--- src/rtl/key_debouncer_bank.sv ---
`default_nettype none
// ============================================================================
// Module      : key_debouncer_bank
// Description : Multi-channel push-button conditioner. Each of N_KEYS raw,
//               asynchronous key inputs is synchronised (two flops),
//               debounced, and turned into a clean level plus one-cycle
//               press, release and long-press strobes. With
//               KEY_DEBOUNCER_BANK_REPEAT_EN defined, a held key also
//               produces periodic auto-repeat strobes after the long press.
// Revision    : 1.0 - initial release
// ----------------------------------------------------------------------------
// Ports
//   clk            in   1       clock
//   reset_n        in   1       asynchronous active-low reset
//   key_in         in   N_KEYS  raw active-high key levels (asynchronous)
//   key_state      out  N_KEYS  debounced level
//   press_pulse    out  N_KEYS  one-cycle strobe on accepted 0->1
//   release_pulse  out  N_KEYS  one-cycle strobe on accepted 1->0
//   long_pulse     out  N_KEYS  one-cycle strobe when a press reaches LONG_CYCLES
//   repeat_pulse   out  N_KEYS  auto-repeat strobe (0 when repeat is compiled out)
// Configuration macro
//   KEY_DEBOUNCER_BANK_REPEAT_EN  builds the per-channel auto-repeat counter
// ============================================================================
module key_debouncer_bank #(
  parameter int N_KEYS          = 4,
  parameter int DEBOUNCE_CYCLES = 1_000_000,
  parameter int LONG_CYCLES     = 50_000_000,
  parameter int REPEAT_CYCLES   = 10_000_000
) (
  input  logic              clk,
  input  logic              reset_n,
  input  logic [N_KEYS-1:0] key_in,
  output logic [N_KEYS-1:0] key_state,
  output logic [N_KEYS-1:0] press_pulse,
  output logic [N_KEYS-1:0] release_pulse,
  output logic [N_KEYS-1:0] long_pulse,
  output logic [N_KEYS-1:0] repeat_pulse
);

  // Counters only ever hold 0 .. LIMIT-1, so $clog2(LIMIT) bits suffice.
  localparam int c_DB_W   = $clog2(DEBOUNCE_CYCLES);
  localparam int c_HOLD_W = $clog2(LONG_CYCLES);
  localparam logic [c_DB_W-1:0]   c_DB_LAST   = c_DB_W'(DEBOUNCE_CYCLES - 1);
  localparam logic [c_HOLD_W-1:0] c_HOLD_LAST = c_HOLD_W'(LONG_CYCLES - 1);

`ifdef KEY_DEBOUNCER_BANK_REPEAT_EN
  localparam int c_RP_W = $clog2(REPEAT_CYCLES);
  localparam logic [c_RP_W-1:0] c_RP_LAST = c_RP_W'(REPEAT_CYCLES - 1);
`else
  // Repeat period is meaningless without the repeat counter.
  localparam int c_unused_repeat_cycles = REPEAT_CYCLES;
`endif

  typedef enum logic [1:0] {
    ST_RELEASED = 2'd0,
    ST_PRESSED  = 2'd1,
    ST_LONG     = 2'd2
  } hold_state_t;

  for (genvar i = 0; i < N_KEYS; i++) begin : g_chan

    logic                r_sync1;
    logic                r_sync2;
    logic                r_key_state;
    logic                r_press;
    logic                r_release;
    logic                r_long;
    logic [c_DB_W-1:0]   r_db_cnt;
    logic [c_HOLD_W-1:0] r_hold_cnt;
    logic [c_HOLD_W-1:0] w_hold_next;
    hold_state_t         r_state;
    hold_state_t         w_state_next;
    logic                w_long_fire;
    logic                w_accept;
    logic                w_accept_press;
    logic                w_accept_release;

    // A new level is accepted on the edge where it has already been seen
    // for DEBOUNCE_CYCLES-1 consecutive cycles, i.e. it persists for the
    // full DEBOUNCE_CYCLES window.
    assign w_accept         = (r_sync2 != r_key_state) && (r_db_cnt == c_DB_LAST);
    assign w_accept_press   = w_accept &  r_sync2;
    assign w_accept_release = w_accept & ~r_sync2;

    // Synchroniser, debounce counter and press/release strobes.
    always_ff @(posedge clk or negedge reset_n) begin
      if (!reset_n) begin
        r_sync1     <= 1'b0;
        r_sync2     <= 1'b0;
        r_key_state <= 1'b0;
        r_db_cnt    <= '0;
        r_press     <= 1'b0;
        r_release   <= 1'b0;
      end else begin
        r_sync1 <= key_in[i];
        r_sync2 <= r_sync1;
        if (r_sync2 != r_key_state) begin
          if (r_db_cnt == c_DB_LAST) begin
            r_key_state <= r_sync2;
            r_db_cnt    <= '0;
          end else begin
            r_db_cnt <= r_db_cnt + c_DB_W'(1);
          end
        end else begin
          // Bounce back to the current level restarts qualification.
          r_db_cnt <= '0;
        end
        r_press   <= w_accept_press;
        r_release <= w_accept_release;
      end
    end

    // Hold FSM: state register.
    always_ff @(posedge clk or negedge reset_n) begin
      if (!reset_n) begin
        r_state    <= ST_RELEASED;
        r_hold_cnt <= '0;
        r_long     <= 1'b0;
      end else begin
        r_state    <= w_state_next;
        r_hold_cnt <= w_hold_next;
        r_long     <= w_long_fire;
      end
    end

    // Hold FSM: next state. Release wins over everything; the hold counter
    // stops at LONG_CYCLES-1 by leaving PRESSED, so it can never wrap.
    always_comb begin
      w_state_next = r_state;
      w_hold_next  = r_hold_cnt;
      w_long_fire  = 1'b0;
      case (r_state)
        ST_RELEASED: begin
          if (w_accept_press) begin
            w_state_next = ST_PRESSED;
            w_hold_next  = '0;
          end
        end
        ST_PRESSED: begin
          if (w_accept_release) begin
            w_state_next = ST_RELEASED;
            w_hold_next  = '0;
          end else if (r_hold_cnt == c_HOLD_LAST) begin
            w_state_next = ST_LONG;
            w_long_fire  = 1'b1;
          end else begin
            w_hold_next = r_hold_cnt + c_HOLD_W'(1);
          end
        end
        ST_LONG: begin
          if (w_accept_release) begin
            w_state_next = ST_RELEASED;
            w_hold_next  = '0;
          end
        end
        default: begin
          w_state_next = ST_RELEASED;
          w_hold_next  = '0;
        end
      endcase
    end

`ifdef KEY_DEBOUNCER_BANK_REPEAT_EN
    logic [c_RP_W-1:0] r_rep_cnt;
    logic              r_repeat;

    // Counts only while in LONG; the LONG entry edge leaves it at 0, so the
    // first strobe lands REPEAT_CYCLES after long_pulse.
    always_ff @(posedge clk or negedge reset_n) begin
      if (!reset_n) begin
        r_rep_cnt <= '0;
        r_repeat  <= 1'b0;
      end else if ((r_state == ST_LONG) && !w_accept_release) begin
        if (r_rep_cnt == c_RP_LAST) begin
          r_rep_cnt <= '0;
          r_repeat  <= 1'b1;
        end else begin
          r_rep_cnt <= r_rep_cnt + c_RP_W'(1);
          r_repeat  <= 1'b0;
        end
      end else begin
        r_rep_cnt <= '0;
        r_repeat  <= 1'b0;
      end
    end

    assign repeat_pulse[i] = r_repeat;
`else
    assign repeat_pulse[i] = 1'b0;
`endif

    assign key_state[i]     = r_key_state;
    assign press_pulse[i]   = r_press;
    assign release_pulse[i] = r_release;
    assign long_pulse[i]    = r_long;

  end

endmodule
`default_nettype wire
--- config.mk ---
export PLATFORM = asap7
export DESIGN_NAME = key_debouncer_bank
export DESIGN_NICKNAME = d
export VERILOG_FILES = /design/src/rtl/key_debouncer_bank.sv
export SDC_FILE = /design/constraint.sdc
export NUM_CORES = 1
export LEC_CHECK = 0
export BUFFER_PORTS_ARGS = -buffer_cell BUFx2_ASAP7_75t_R
export CAP_MARGIN = 10
export CELL_PAD_IN_SITES_DETAIL_PLACEMENT = 0
export CELL_PAD_IN_SITES_GLOBAL_PLACEMENT = 1
export CORE_UTILIZATION = 56
export CORNER = BC
export CTS_BUF_LIST = BUFx16f_ASAP7_75t_R
export DETAILED_ROUTE_END_ITERATION = 10
export GPL_ROUTABILITY_DRIVEN = 0
export PLACE_DENSITY_LB_ADDON = 0.1
export SLEW_MARGIN = 10
export SYNTH_ARGS = -nofsm -noshare
export SYNTH_HDL_FRONTEND = slang
export SYNTH_SLANG_ARGS = --single-unit
--- constraint.sdc ---
# times in ps, capacitances in fF
create_clock -name clk -period 650 [get_ports clk]
set_input_delay 97.5 -clock clk [delete_from_list [all_inputs] [get_ports clk]]
set_output_delay 97.5 -clock clk [all_outputs]
set_load 1 [all_outputs]
==> results of run 1 <==
==> state kept, by name, summed over array words and instances (netlist names) <==
signal and count:
g_chan.r_db_cnt 80, g_chan.r_long 4, g_chan.r_release 4, g_chan.r_sync1 4
g_chan.r_key_state 4, g_chan.r_sync2 4, g_chan.r_press 4, g_chan.r_state 8
g_chan.r_hold_cnt 104
==> cells by family (layout without fill, tap and decap cells) <==
family	after synthesis	in the layout	synth area share (%)
simple gates	527	527	28.66
compound gates	255	255	15.62
flops	216	216	47.91
buf+inv	182	171	5.698
xor+xnor	22	22	2.064
other cells	2	220	0.05118
==> layout by cell type (no fill, tap or decap), types with 2 or more instances in the layout <==
master       instances
DFFASRHQNx1        216
TIEHIx1            216
INVx1              130
AND3x1              99
AO21x1              88
OR3x1               85
NAND2x1             79
OAI21x1             71
OR2x2               57
OA21x2              50
AND2x2              49
NOR2x1              41
OR4x1               35
AOI21x1             28
AND4x1              27
OR5x1               23
BUFx2               20
XOR2x2              15
BUFx16f             15
AND5x1              12
XNOR2x2              7
OR3x4                6
OR4x2                5
NOR3x1               5
AO32x1               5
OA211x2              4
TIELOx1              4
AO22x1               3
AOI22x1              3
NAND3x1              2
AO221x1              2
==> power breakdown <==
group          switching, uW  internal (uW)  leakage (uW)
clock network            182            216       0.00525
registers               4.22            282        0.0217
logic                   27.4           7.46        0.0606
==> final timing paths <==
check / end / depth (start not counted)
max: g_chan[0].r_hold_cnt[9] / 7
min reg2reg: g_chan[0].r_sync2 / 1
max reg2reg: g_chan[0].r_hold_cnt[9] / 7
max in group asynchronous: g_chan[3].r_long / 2
min in group asynchronous: g_chan[2].r_hold_cnt[11] / 1
min: g_chan[0].r_sync2 / 1
==> layout make-up <==
class                   instances  area, um^2
clock buffers                  15       4.811
clock inverters                 9      0.5832
fillers                      1648       114.3
inverters                     124       5.424
multi-input cells             804       79.21
flip-flops and latches        216       81.88
well taps                     128       3.732
tie cells                     220       9.623
repair buffers                 23       1.793
==> worst max-delay path: stages (launching register included) <==
cell and delay [ps]:
DFFASRHQNx1 54, OR5x1 50, OR2x2 26, OR5x1 41
AO21x1 27, AND3x1 62, OR3x4 53, AND4x1 14
==> through the flow <==
step	utilization [%]	hold WS, ps	instances	power [uW]	setup slack (ps)
floorplan	-	30.83	1422	315.8	344.2
global placement	60.27	31.21	1515	327.1	322.2
detailed placement	60.27	31.05	1515	327.4	318.3
CTS	62.06	27.59	1539	726.2	313.1
global route	62.06	28.99	1539	740.8	301.3
finish	62.06	29.18	1539	719.3	311.4
==> per-layer routing <==
layer / global-route usage, % / wire length [um] / part of all wire, %
M2: 22.21 / 1141 / 41
M3: 18.74 / 1419 / 51
M4: 1.327 / 171 / 6.1
M5: 1.301 / 52 / 1.9
M6: 0 / 0 / 0
M7: 0 / 0 / 0
==> results.sh, run 1 <==
export IMPL_cts_setup_buffers=0
export IMPL_setup_viol=0
export IMPL_hold_viol=0
export IMPL_worstPathRequired_ps=697
export IMPL_core_area_um2=301.4
export IMPL_drt_iter0_drc=264
export IMPL_gr_usage_all_layers_pct=8.935
export IMPL_via_count=11200
export IMPL_portBuffers=21
export IMPL_peakVddDrop_uv=2413
export IMPL_final_max_slew_viol_count=0
export IMPL_max_slew_margin_rel_pct=46.61
export IMPL_grt_remaining_overflow=0
export IMPL_synth_top_cell_by_area="DFFASRHQNx1"
export IMPL_clk_pin_slew_worst_paths_ps=12
export IMPL_syn_avg_cell_area_um2=0.1420
export IMPL_min_from="g_chan[0].r_sync1"
export IMPL_status="complete, no violations"
export IMPL_placed_cell_area_um2=181.7
export IMPL_crit_start="g_chan[0].r_db_cnt[0]"
export IMPL_cts_hold_buf=0
export IMPL_routed_wl_um=2784
export IMPL_ctsResizeCount=0
export IMPL_ys_async_sr_fraction_pct=100.0
export IMPL_drt_wirelength_per_cell_um=1.809
export IMPL_setup_tns_ps=0
export IMPL_routed_via_density=7.276
export IMPL_synth_cells=1204
export IMPL_ys_seq_elements=216
export IMPL_ant_nets=0
export IMPL_synth_common_cells="DFFASRHQNx1, INVx1, AND3x1, AO21x1, OR3x1"
export IMPL_clock_tree_buffer_depth=3
export IMPL_dr_pass1_iters=4
export IMPL_drc=0
export IMPL_fin_area_um2=187.1
export IMPL_root_buffer="BUFx16f"
export IMPL_min_path_type="reg -> reg"
export IMPL_h_tree_depth=1
export IMPL_ys_seq_area_share_pct=47.91
export IMPL_cts_sinks=216
export IMPL_antenna_cells=0
export IMPL_hpwl_um=1919
export IMPL_die_x_um=19.47
export IMPL_rows=64
export IMPL_grt_pass1_vias=10350
export IMPL_worstSetupPathType="reg -> reg"
export IMPL_synthFlopType="DFFASRHQNx1"
export IMPL_grt_start_max_net_pins=95
export IMPL_ys_types=35
export IMPL_yosysWarnings=1
export IMPL_fin_nets=1409
export IMPL_worst_setup_path_start_kind="flip-flop"
export IMPL_die_h_um=19.47
export IMPL_crit_path_end_kind="flip-flop"
export IMPL_syn2layout_area_growth_pct=9.443
export IMPL_finalCriticalPeriod_ps=338.6
export IMPL_cts_inserted_buffers=14
export IMPL_synthTopCellsByArea="DFFASRHQNx1, AND3x1, OAI21x1"
export IMPL_cts_tree="done"
export IMPL_r2r_start="g_chan[0].r_db_cnt[0]"
export IMPL_tightest_slew_ps=170.8
export IMPL_reg2reg_setup_slack_ps=311
export IMPL_die_area_um2=379.1
export IMPL_synth_most_common_cell="DFFASRHQNx1"
export IMPL_clock_latency_ps=53
export IMPL_crit_fanout=24
export IMPL_p_leak_uw=0.08755
export IMPL_fmax_mhz=2953
export IMPL_ios=26
export IMPL_rsz0062_at_grt="no"
export IMPL_final_layout_size_suffix_gt1_share_pct=16.73
export IMPL_grt_first_pass_wirelength_um=4737
export IMPL_initial_core_util_pct=56.71
export IMPL_drv_cap=0
export IMPL_synth_top_area_share_pct=47.91
export IMPL_crit_arrival_ps=385
export IMPL_syn_area_um2=170.9
export IMPL_fin_crit_sh_pct=52.09
export IMPL_fin_skew_ps=4.988
export IMPL_p_per_area_nw_per_um2=3845
(Power assumes the default switching activity.)
==> inputs of run 2 (changes only) <==
--- a/config.mk
+++ b/config.mk
@@ -9,7 +9,7 @@
 export CAP_MARGIN = 10
 export CELL_PAD_IN_SITES_DETAIL_PLACEMENT = 0
 export CELL_PAD_IN_SITES_GLOBAL_PLACEMENT = 1
-export CORE_UTILIZATION = 56
+export CORE_UTILIZATION = 47
 export CORNER = BC
 export CTS_BUF_LIST = BUFx16f_ASAP7_75t_R
 export DETAILED_ROUTE_END_ITERATION = 10
==> constraint.sdc (replaced) <==
# times in ps, capacitances in fF
create_clock -name clk -period 300 [get_ports clk]
set_input_delay 45 -clock clk [delete_from_list [all_inputs] [get_ports clk]]
set_output_delay 45 -clock clk [all_outputs]
set_load 1 [all_outputs]
==> run 2 against run 1 <==
Net effect:
- critical path depth increased by 1
- register-to-register slack worse by 300 ps
- sequential share of layout area decreased by 1.1 points
- highest routed layer unchanged
==> results.sh, run 2 (synthesis gave the netlist of run 1 again) <==
export IMPL_status="complete, no violations"
export IMPL_layout_common_cells="DFFASRHQNx1, TIEHIx1, INVx1, AND3x1, AO21x1"
export IMPL_via_count=11440
export IMPL_wl_m4_um=167
export IMPL_setup_viol=0
export IMPL_crit_arrival_ps=324
export IMPL_tightest_slew_ps=110.1
export IMPL_ant_nets=0
export IMPL_top_register="g_chan.r_hold_cnt"
export IMPL_max_slew_margin_rel_pct=65.59
export IMPL_die_h_um=21.07
export IMPL_cp_cell_sequence="OR4x1 -> OR3x1 -> OR5x1 -> AOI22x1 -> OA211x2 -> BUFx6f -> AO21x1 -> OA21x2"
export IMPL_grt_start_max_net_pins=47
export IMPL_fin_skew_ps=5.534
export IMPL_hpwl_um=2121
export IMPL_clock_latency_ps=54
export IMPL_routed_via_density=7.139
export IMPL_rsz0062_at_grt="no"
export IMPL_die_x_um=21.07
export IMPL_worst_path_buf_inv=1
export IMPL_hold_viol=0
export IMPL_max_stage_delay_ps=51
export IMPL_p_leak_uw=0.09479
export IMPL_cp_num_cells=8
export IMPL_rows=70
export IMPL_syn2layout_area_growth_pct=12.39
export IMPL_worst_setup_path_start_kind="flip-flop"
export IMPL_final_max_slew_viol_count=0
export IMPL_dr_pass1_iters=4
export IMPL_final_cells=1602
export IMPL_placed_cell_area_um2=186.5
export IMPL_cts_sinks=216
export IMPL_grt_pass1_vias=10490
export IMPL_drc=0
export IMPL_worstPathRequired_ps=338
export IMPL_reg2reg_depth=8
export IMPL_fill_cells=1963
export IMPL_cts_setup_buffers=0
export IMPL_routed_wl_um=2949
export IMPL_largest_reg_flops=104
export IMPL_peakVddDrop_uv=4066
export IMPL_drt_iter0_drc=322
export IMPL_cts_inserted_buffers=14
export IMPL_crit_fanout=19
export IMPL_clk_pin_slew_worst_paths_ps=13
export IMPL_grt_remaining_overflow=0
export IMPL_fin_area_um2=192.1
export IMPL_drv_cap=0
export IMPL_dp_cells=1574
export IMPL_critPathTopFamily="simple AND/OR/NAND/NOR gates"
export IMPL_fin_nets=1462
export IMPL_clock_tree_buffer_depth=3
export IMPL_fmax_mhz=3494
export IMPL_antenna_cells=0
export IMPL_grt_first_pass_wirelength_um=4977
export IMPL_crit_slowest_cell="DFFASRHQNx1"
export IMPL_power_total_uw=1547
export IMPL_m2_length_um=1254
export IMPL_p_per_area_nw_per_um2=8054
export IMPL_ios=26
export IMPL_setup_tns_ps=0
export IMPL_wl_m3_um=1484
export IMPL_portBuffers=21
export IMPL_final_layout_size_suffix_gt1_share_pct=19.84
export IMPL_crit_path_end_kind="flip-flop"
export IMPL_worstSetupPathType="reg -> reg"
export IMPL_cts_tree="done"
export IMPL_h_tree_depth=1
export IMPL_largestRegisters="g_chan.r_hold_cnt x104, g_chan.r_db_cnt x80, g_chan.r_state x8"
export IMPL_whs_ps=1.880
export IMPL_initial_core_util_pct=47.58
export IMPL_gr_usage_all_layers_pct=8.231
export IMPL_ctsResizeCount=0
export IMPL_finalCriticalPeriod_ps=286.2
export IMPL_core_area_um2=359.3
export IMPL_root_buffer="BUFx16f"
export IMPL_fin_crit_sh_pct=95.39
export IMPL_drt_wirelength_per_cell_um=1.841
export IMPL_die_area_um2=443.9
export IMPL_min_path_type="in -> async"
-- run 2: worst reg2reg max path, stage by stage, from the launching register on --
cell and delay, ps:
DFFASRHQNx1 51, OR4x1 40, OR3x1 28, OR5x1 45, AOI22x1 14, OA211x2 31, BUFx6f 25, AO21x1 22
OA21x2 16
-- run 2: metal layers --
| metal | vias to the layer above | track usage [%] | part of all wire (%) |
|---|---|---|---|
| M1 | 4433 | - | - |
| M2 | 6569 | 20.94 | 43 |
| M3 | 393 | 16.99 | 50 |
| M4 | 41 | 1.102 | 5.7 |
| M5 | 0 | 1.138 | 1.5 |
| M6 | 0 | 0 | 0 |
| M7 | - | 0 | 0 |
-- run 2: through the flow --
stage | setup WS (ps) | utilization (%)
2_1_floorplan | 0.1515 | -
3_3_place_gp | 20.98 | 51.91
3_5_place_dp | 19.01 | 51.91
4_1_cts | 16.66 | 53.47
5_1_grt | 6.926 | 53.47
6_report | 13.82 | 53.47
-- run 2: path summary, 6_finish.rpt --
check                                        start                        to  slack, ps
setup / recovery           g_chan[2].r_hold_cnt[3]  g_chan[2].r_hold_cnt[19]         14
hold / removal                             reset_n          g_chan[3].r_long          2
setup reg to reg           g_chan[2].r_hold_cnt[3]  g_chan[2].r_hold_cnt[19]         14
hold reg to reg                  g_chan[2].r_sync1         g_chan[2].r_sync2         30
max in group asynchronous                  reset_n   g_chan[2].r_hold_cnt[3]        207
min in group clk                         key_in[0]         g_chan[0].r_sync1          3
-- run 2: cell type report --
type,instances,area [um^2],share of cell area (%)
inverters,124,5.424,2.823
multi-input cells,804,79.21,41.23
tie cells,220,9.623,5.009
clock buffers,15,4.811,2.505
clock inverters,7,0.3791,0.1973
flip-flops and latches,216,81.88,42.62
repair buffers,76,6.692,3.484
well taps,140,4.082,2.125
-- run 2: timing repair --
action,CTS,global route
setup endpoints to repair,0,0
endpoints found under the hold margin,4,0
hold buffers,6,0
-- run 2: power by group --
| group | internal, uW | switching (uW) | total (uW) |
|---|---|---|---|
| Sequential | 610 | 7.23 | 618 |
| Clock | 463 | 382 | 845 |
| Combinational | 21.8 | 63.1 | 85.0 |
| Total | 1100 | 452 | 1550 |
==> inputs of run 3 (changes only) <==
--- a/config.mk
+++ b/config.mk
@@ -9,6 +9,7 @@
 export CAP_MARGIN = 10
 export CELL_PAD_IN_SITES_DETAIL_PLACEMENT = 0
 export CELL_PAD_IN_SITES_GLOBAL_PLACEMENT = 1
+export CORE_MARGIN = 1.2
 export CORE_UTILIZATION = 47
 export CORNER = BC
 export CTS_BUF_LIST = BUFx16f_ASAP7_75t_R
==> constraint.sdc (replaced) <==
# times in ps, capacitances in fF
create_clock -name clk -period 300 [get_ports clk]
set_input_delay 30 -clock clk [delete_from_list [all_inputs] [get_ports clk]]
set_output_delay 30 -clock clk [all_outputs]
set_load 1 [all_outputs]
==> run 3 against run 2 <==
Net effect:
- first-iteration DRC count down 22%
- clock power up 2.8%
- maximum frequency down 1.4%
- clock-buffer cell count unchanged
- cell area up 0.58%
- sequential power about the same
- critical path depth unchanged
- utilization up 0.31 points
- cell count up 1.0%
- setup slack worse by 4.1 ps
- via count up 1.1%
- critical path type unchanged
- critical endpoint is now g_chan[2].r_hold_cnt[2]
- largest cell class unchanged
==> results.sh, run 3 (synthesis gave the netlist of run 1 again) <==
export IMPL_crit_fanout=13
export IMPL_place_ws_ps=12.46
export IMPL_worst_r2r_endpoint="g_chan[2].r_hold_cnt[2]"
export IMPL_worstSetupPathType="reg -> reg"
export IMPL_die_h_um=21.47
export IMPL_clock_tree_buffer_depth=3
export IMPL_clk_pin_slew_worst_paths_ps=13
export IMPL_reg2reg_depth=8
export IMPL_p_leak_uw=0.09584
export IMPL_root_buffer="BUFx16f"
export IMPL_busiest_layer="M2"
export IMPL_fin_skew_ps=6.282
export IMPL_grt_use_m2_pct=19.87
export IMPL_hold_viol=0
export IMPL_fin_crit_sh_pct=96.75
export IMPL_largest_reg_flops=104
export IMPL_fmax_mhz=3445
export IMPL_cts_sinks=216
export IMPL_p_per_area_nw_per_um2=8151
export IMPL_max_stage_delay_ps=54
export IMPL_die_x_um=21.47
export IMPL_final_max_slew_viol_count=0
export IMPL_m4_usage_pct=1.079
export IMPL_hpwl_um=2111
export IMPL_grt_first_pass_wirelength_um=4992
export IMPL_critPathTopFamily="simple AND/OR/NAND/NOR gates"
export IMPL_initial_core_util_pct=47.58
export IMPL_die_area_um2=460.9
export IMPL_drt_iter0_drc=251
export IMPL_fin_nets=1476
export IMPL_gr_usage_all_layers_pct=7.894
export IMPL_setup_tns_ps=0
export IMPL_antenna_cells=0
export IMPL_status="complete, no violations"
export IMPL_worst_setup_path_start_kind="flip-flop"
export IMPL_crit_arrival_ps=330
export IMPL_setup_viol=0
export IMPL_crit_slowest_cell="DFFASRHQNx1"
export IMPL_final_layout_size_suffix_gt1_share_pct=20.70
export IMPL_cp_cell_sequence="OR4x1 -> OR3x1 -> OR5x1 -> AOI22x1 -> OA211x2 -> BUFx3 -> OR3x1 -> AND3x1"
export IMPL_crit_path_end_kind="flip-flop"
export IMPL_cts_inserted_buffers=14
export IMPL_h_tree_depth=1
export IMPL_ios=26
export IMPL_cts_tree="done"
export IMPL_grt_remaining_overflow=0
export IMPL_syn2layout_area_growth_pct=13.05
export IMPL_finalCriticalPeriod_ps=290.2
export IMPL_core_area_um2=359.3
export IMPL_routed_wl_um=3006
export IMPL_dr_pass1_iters=4
export IMPL_fill_cells=1978
export IMPL_drt_wirelength_per_cell_um=1.858
export IMPL_drv_cap=0
export IMPL_cpMostUsedCell="OR3x1"
export IMPL_portBuffers=21
export IMPL_max_slew_margin_rel_pct=66.18
export IMPL_via_count=11570
export IMPL_grt_pass1_vias=10470
export IMPL_largestRegisters="g_chan.r_hold_cnt x104, g_chan.r_db_cnt x80, g_chan.r_state x8"
export IMPL_routed_via_density=7.148
export IMPL_m2_length_um=1303
export IMPL_ant_nets=0
export IMPL_worstPathRequired_ps=340
export IMPL_clock_latency_ps=55
export IMPL_whs_ps=4.239
export IMPL_cts_setup_buffers=0
export IMPL_wl_m4_um=147
export IMPL_wl_m3_um=1504
export IMPL_grt_start_max_net_pins=52
export IMPL_reg2reg_setup_slack_ps=10
export IMPL_setup_ws_ps=9.753
export IMPL_r2r_start="g_chan[2].r_hold_cnt[2]"
export IMPL_layout_common_cells="DFFASRHQNx1, TIEHIx1, INVx1, AND3x1, AO21x1"
export IMPL_rows=70
export IMPL_min_path_type="in -> async"
export IMPL_worst_path_buf_inv=1
export IMPL_rsz0062_at_grt="no"
export IMPL_drc=0
export IMPL_grt_use_m3_pct=16.32
export IMPL_peakVddDrop_uv=4112
export IMPL_tightest_slew_ps=108.2
export IMPL_top_register="g_chan.r_hold_cnt"
-- run 3: changes by cell type in the layout (fill, tap and decap cells not counted) --
cell / change
BUFx2: +7
BUFx3: +10
BUFx6f: -3
INVx2: +1
INVx3: -1
INVx4: +1
INVx5: +1
-- run 3: through the flow --
step / total power (uW) / util, % / cells / area (um^2)
3_3_place_gp: 716.6 / 52.03 / 1581 / 186.9
6_report: 1575 / 53.79 / 1618 / 193.2
4_1_cts: 1587 / 53.79 / 1618 / 193.2
3_5_place_dp: 716.8 / 52.03 / 1581 / 186.9
5_1_grt: 1627 / 53.79 / 1618 / 193.2
2_1_floorplan: 684.0 / - / 1422 / 180.5
-- run 3: worst max-delay path by stage --
stage,from,end,slack (ps),cells past startpoint
2_1_floorplan,g_chan[0].r_hold_cnt[0],g_chan[0].r_hold_cnt[25],0.2,8
3_3_place_gp,g_chan[2].r_hold_cnt[2],g_chan[2].r_hold_cnt[2],15,8
3_5_place_dp,g_chan[2].r_hold_cnt[2],g_chan[2].r_hold_cnt[2],12,8
4_1_cts,g_chan[2].r_hold_cnt[2],g_chan[2].r_hold_cnt[2],10,8
5_1_grt,g_chan[2].r_hold_cnt[2],g_chan[2].r_hold_cnt[2],0.5,8
6_report,g_chan[2].r_hold_cnt[2],g_chan[2].r_hold_cnt[2],10,8
-- run 3: worst reg2reg max path, stage delays in order, from the launching register on --
cell         delay (ps)
DFFASRHQNx1          54
OR4x1                40
OR3x1                28
OR5x1                44
AOI22x1              14
OA211x2              40
BUFx3                27
OR3x1                13
AND3x1               17
-- run 3: timing repair --
item / in CTS / in global routing
gates resized for setup: 0 / 0
setup endpoints to repair: 0 / 1
hold endpoints to repair: 45 / 0
hold buffers: 13 / 0
-- run 3: final cells by class --
| type | count | area [um^2] | area share [%] |
|---|---|---|---|
| multi-input cells | 804 | 79.21 | 40.99 |
| flip-flops and latches | 216 | 81.88 | 42.38 |
| repair buffers | 90 | 7.640 | 3.954 |
| well taps | 140 | 4.082 | 2.113 |
| tie cells | 220 | 9.623 | 4.980 |
| clock inverters | 9 | 0.5540 | 0.2867 |
| inverters | 124 | 5.424 | 2.807 |
| clock buffers | 15 | 4.811 | 2.490 |
-- run 3: routing by layer --
layer	share of wire, %	up-vias
M1	-	4463
M3	50	330
M4	4.9	42
M5	1.7	0
M7	0	-
M6	0	0
M2	43	6731
-- run 3: power breakdown --
part,leakage (uW),internal (uW),switching (uW)
Clock,0.00522,467,402
Sequential,0.0217,610,5.95
Combinational,0.0689,24.4,65.5
Total,0.0958,1100,473
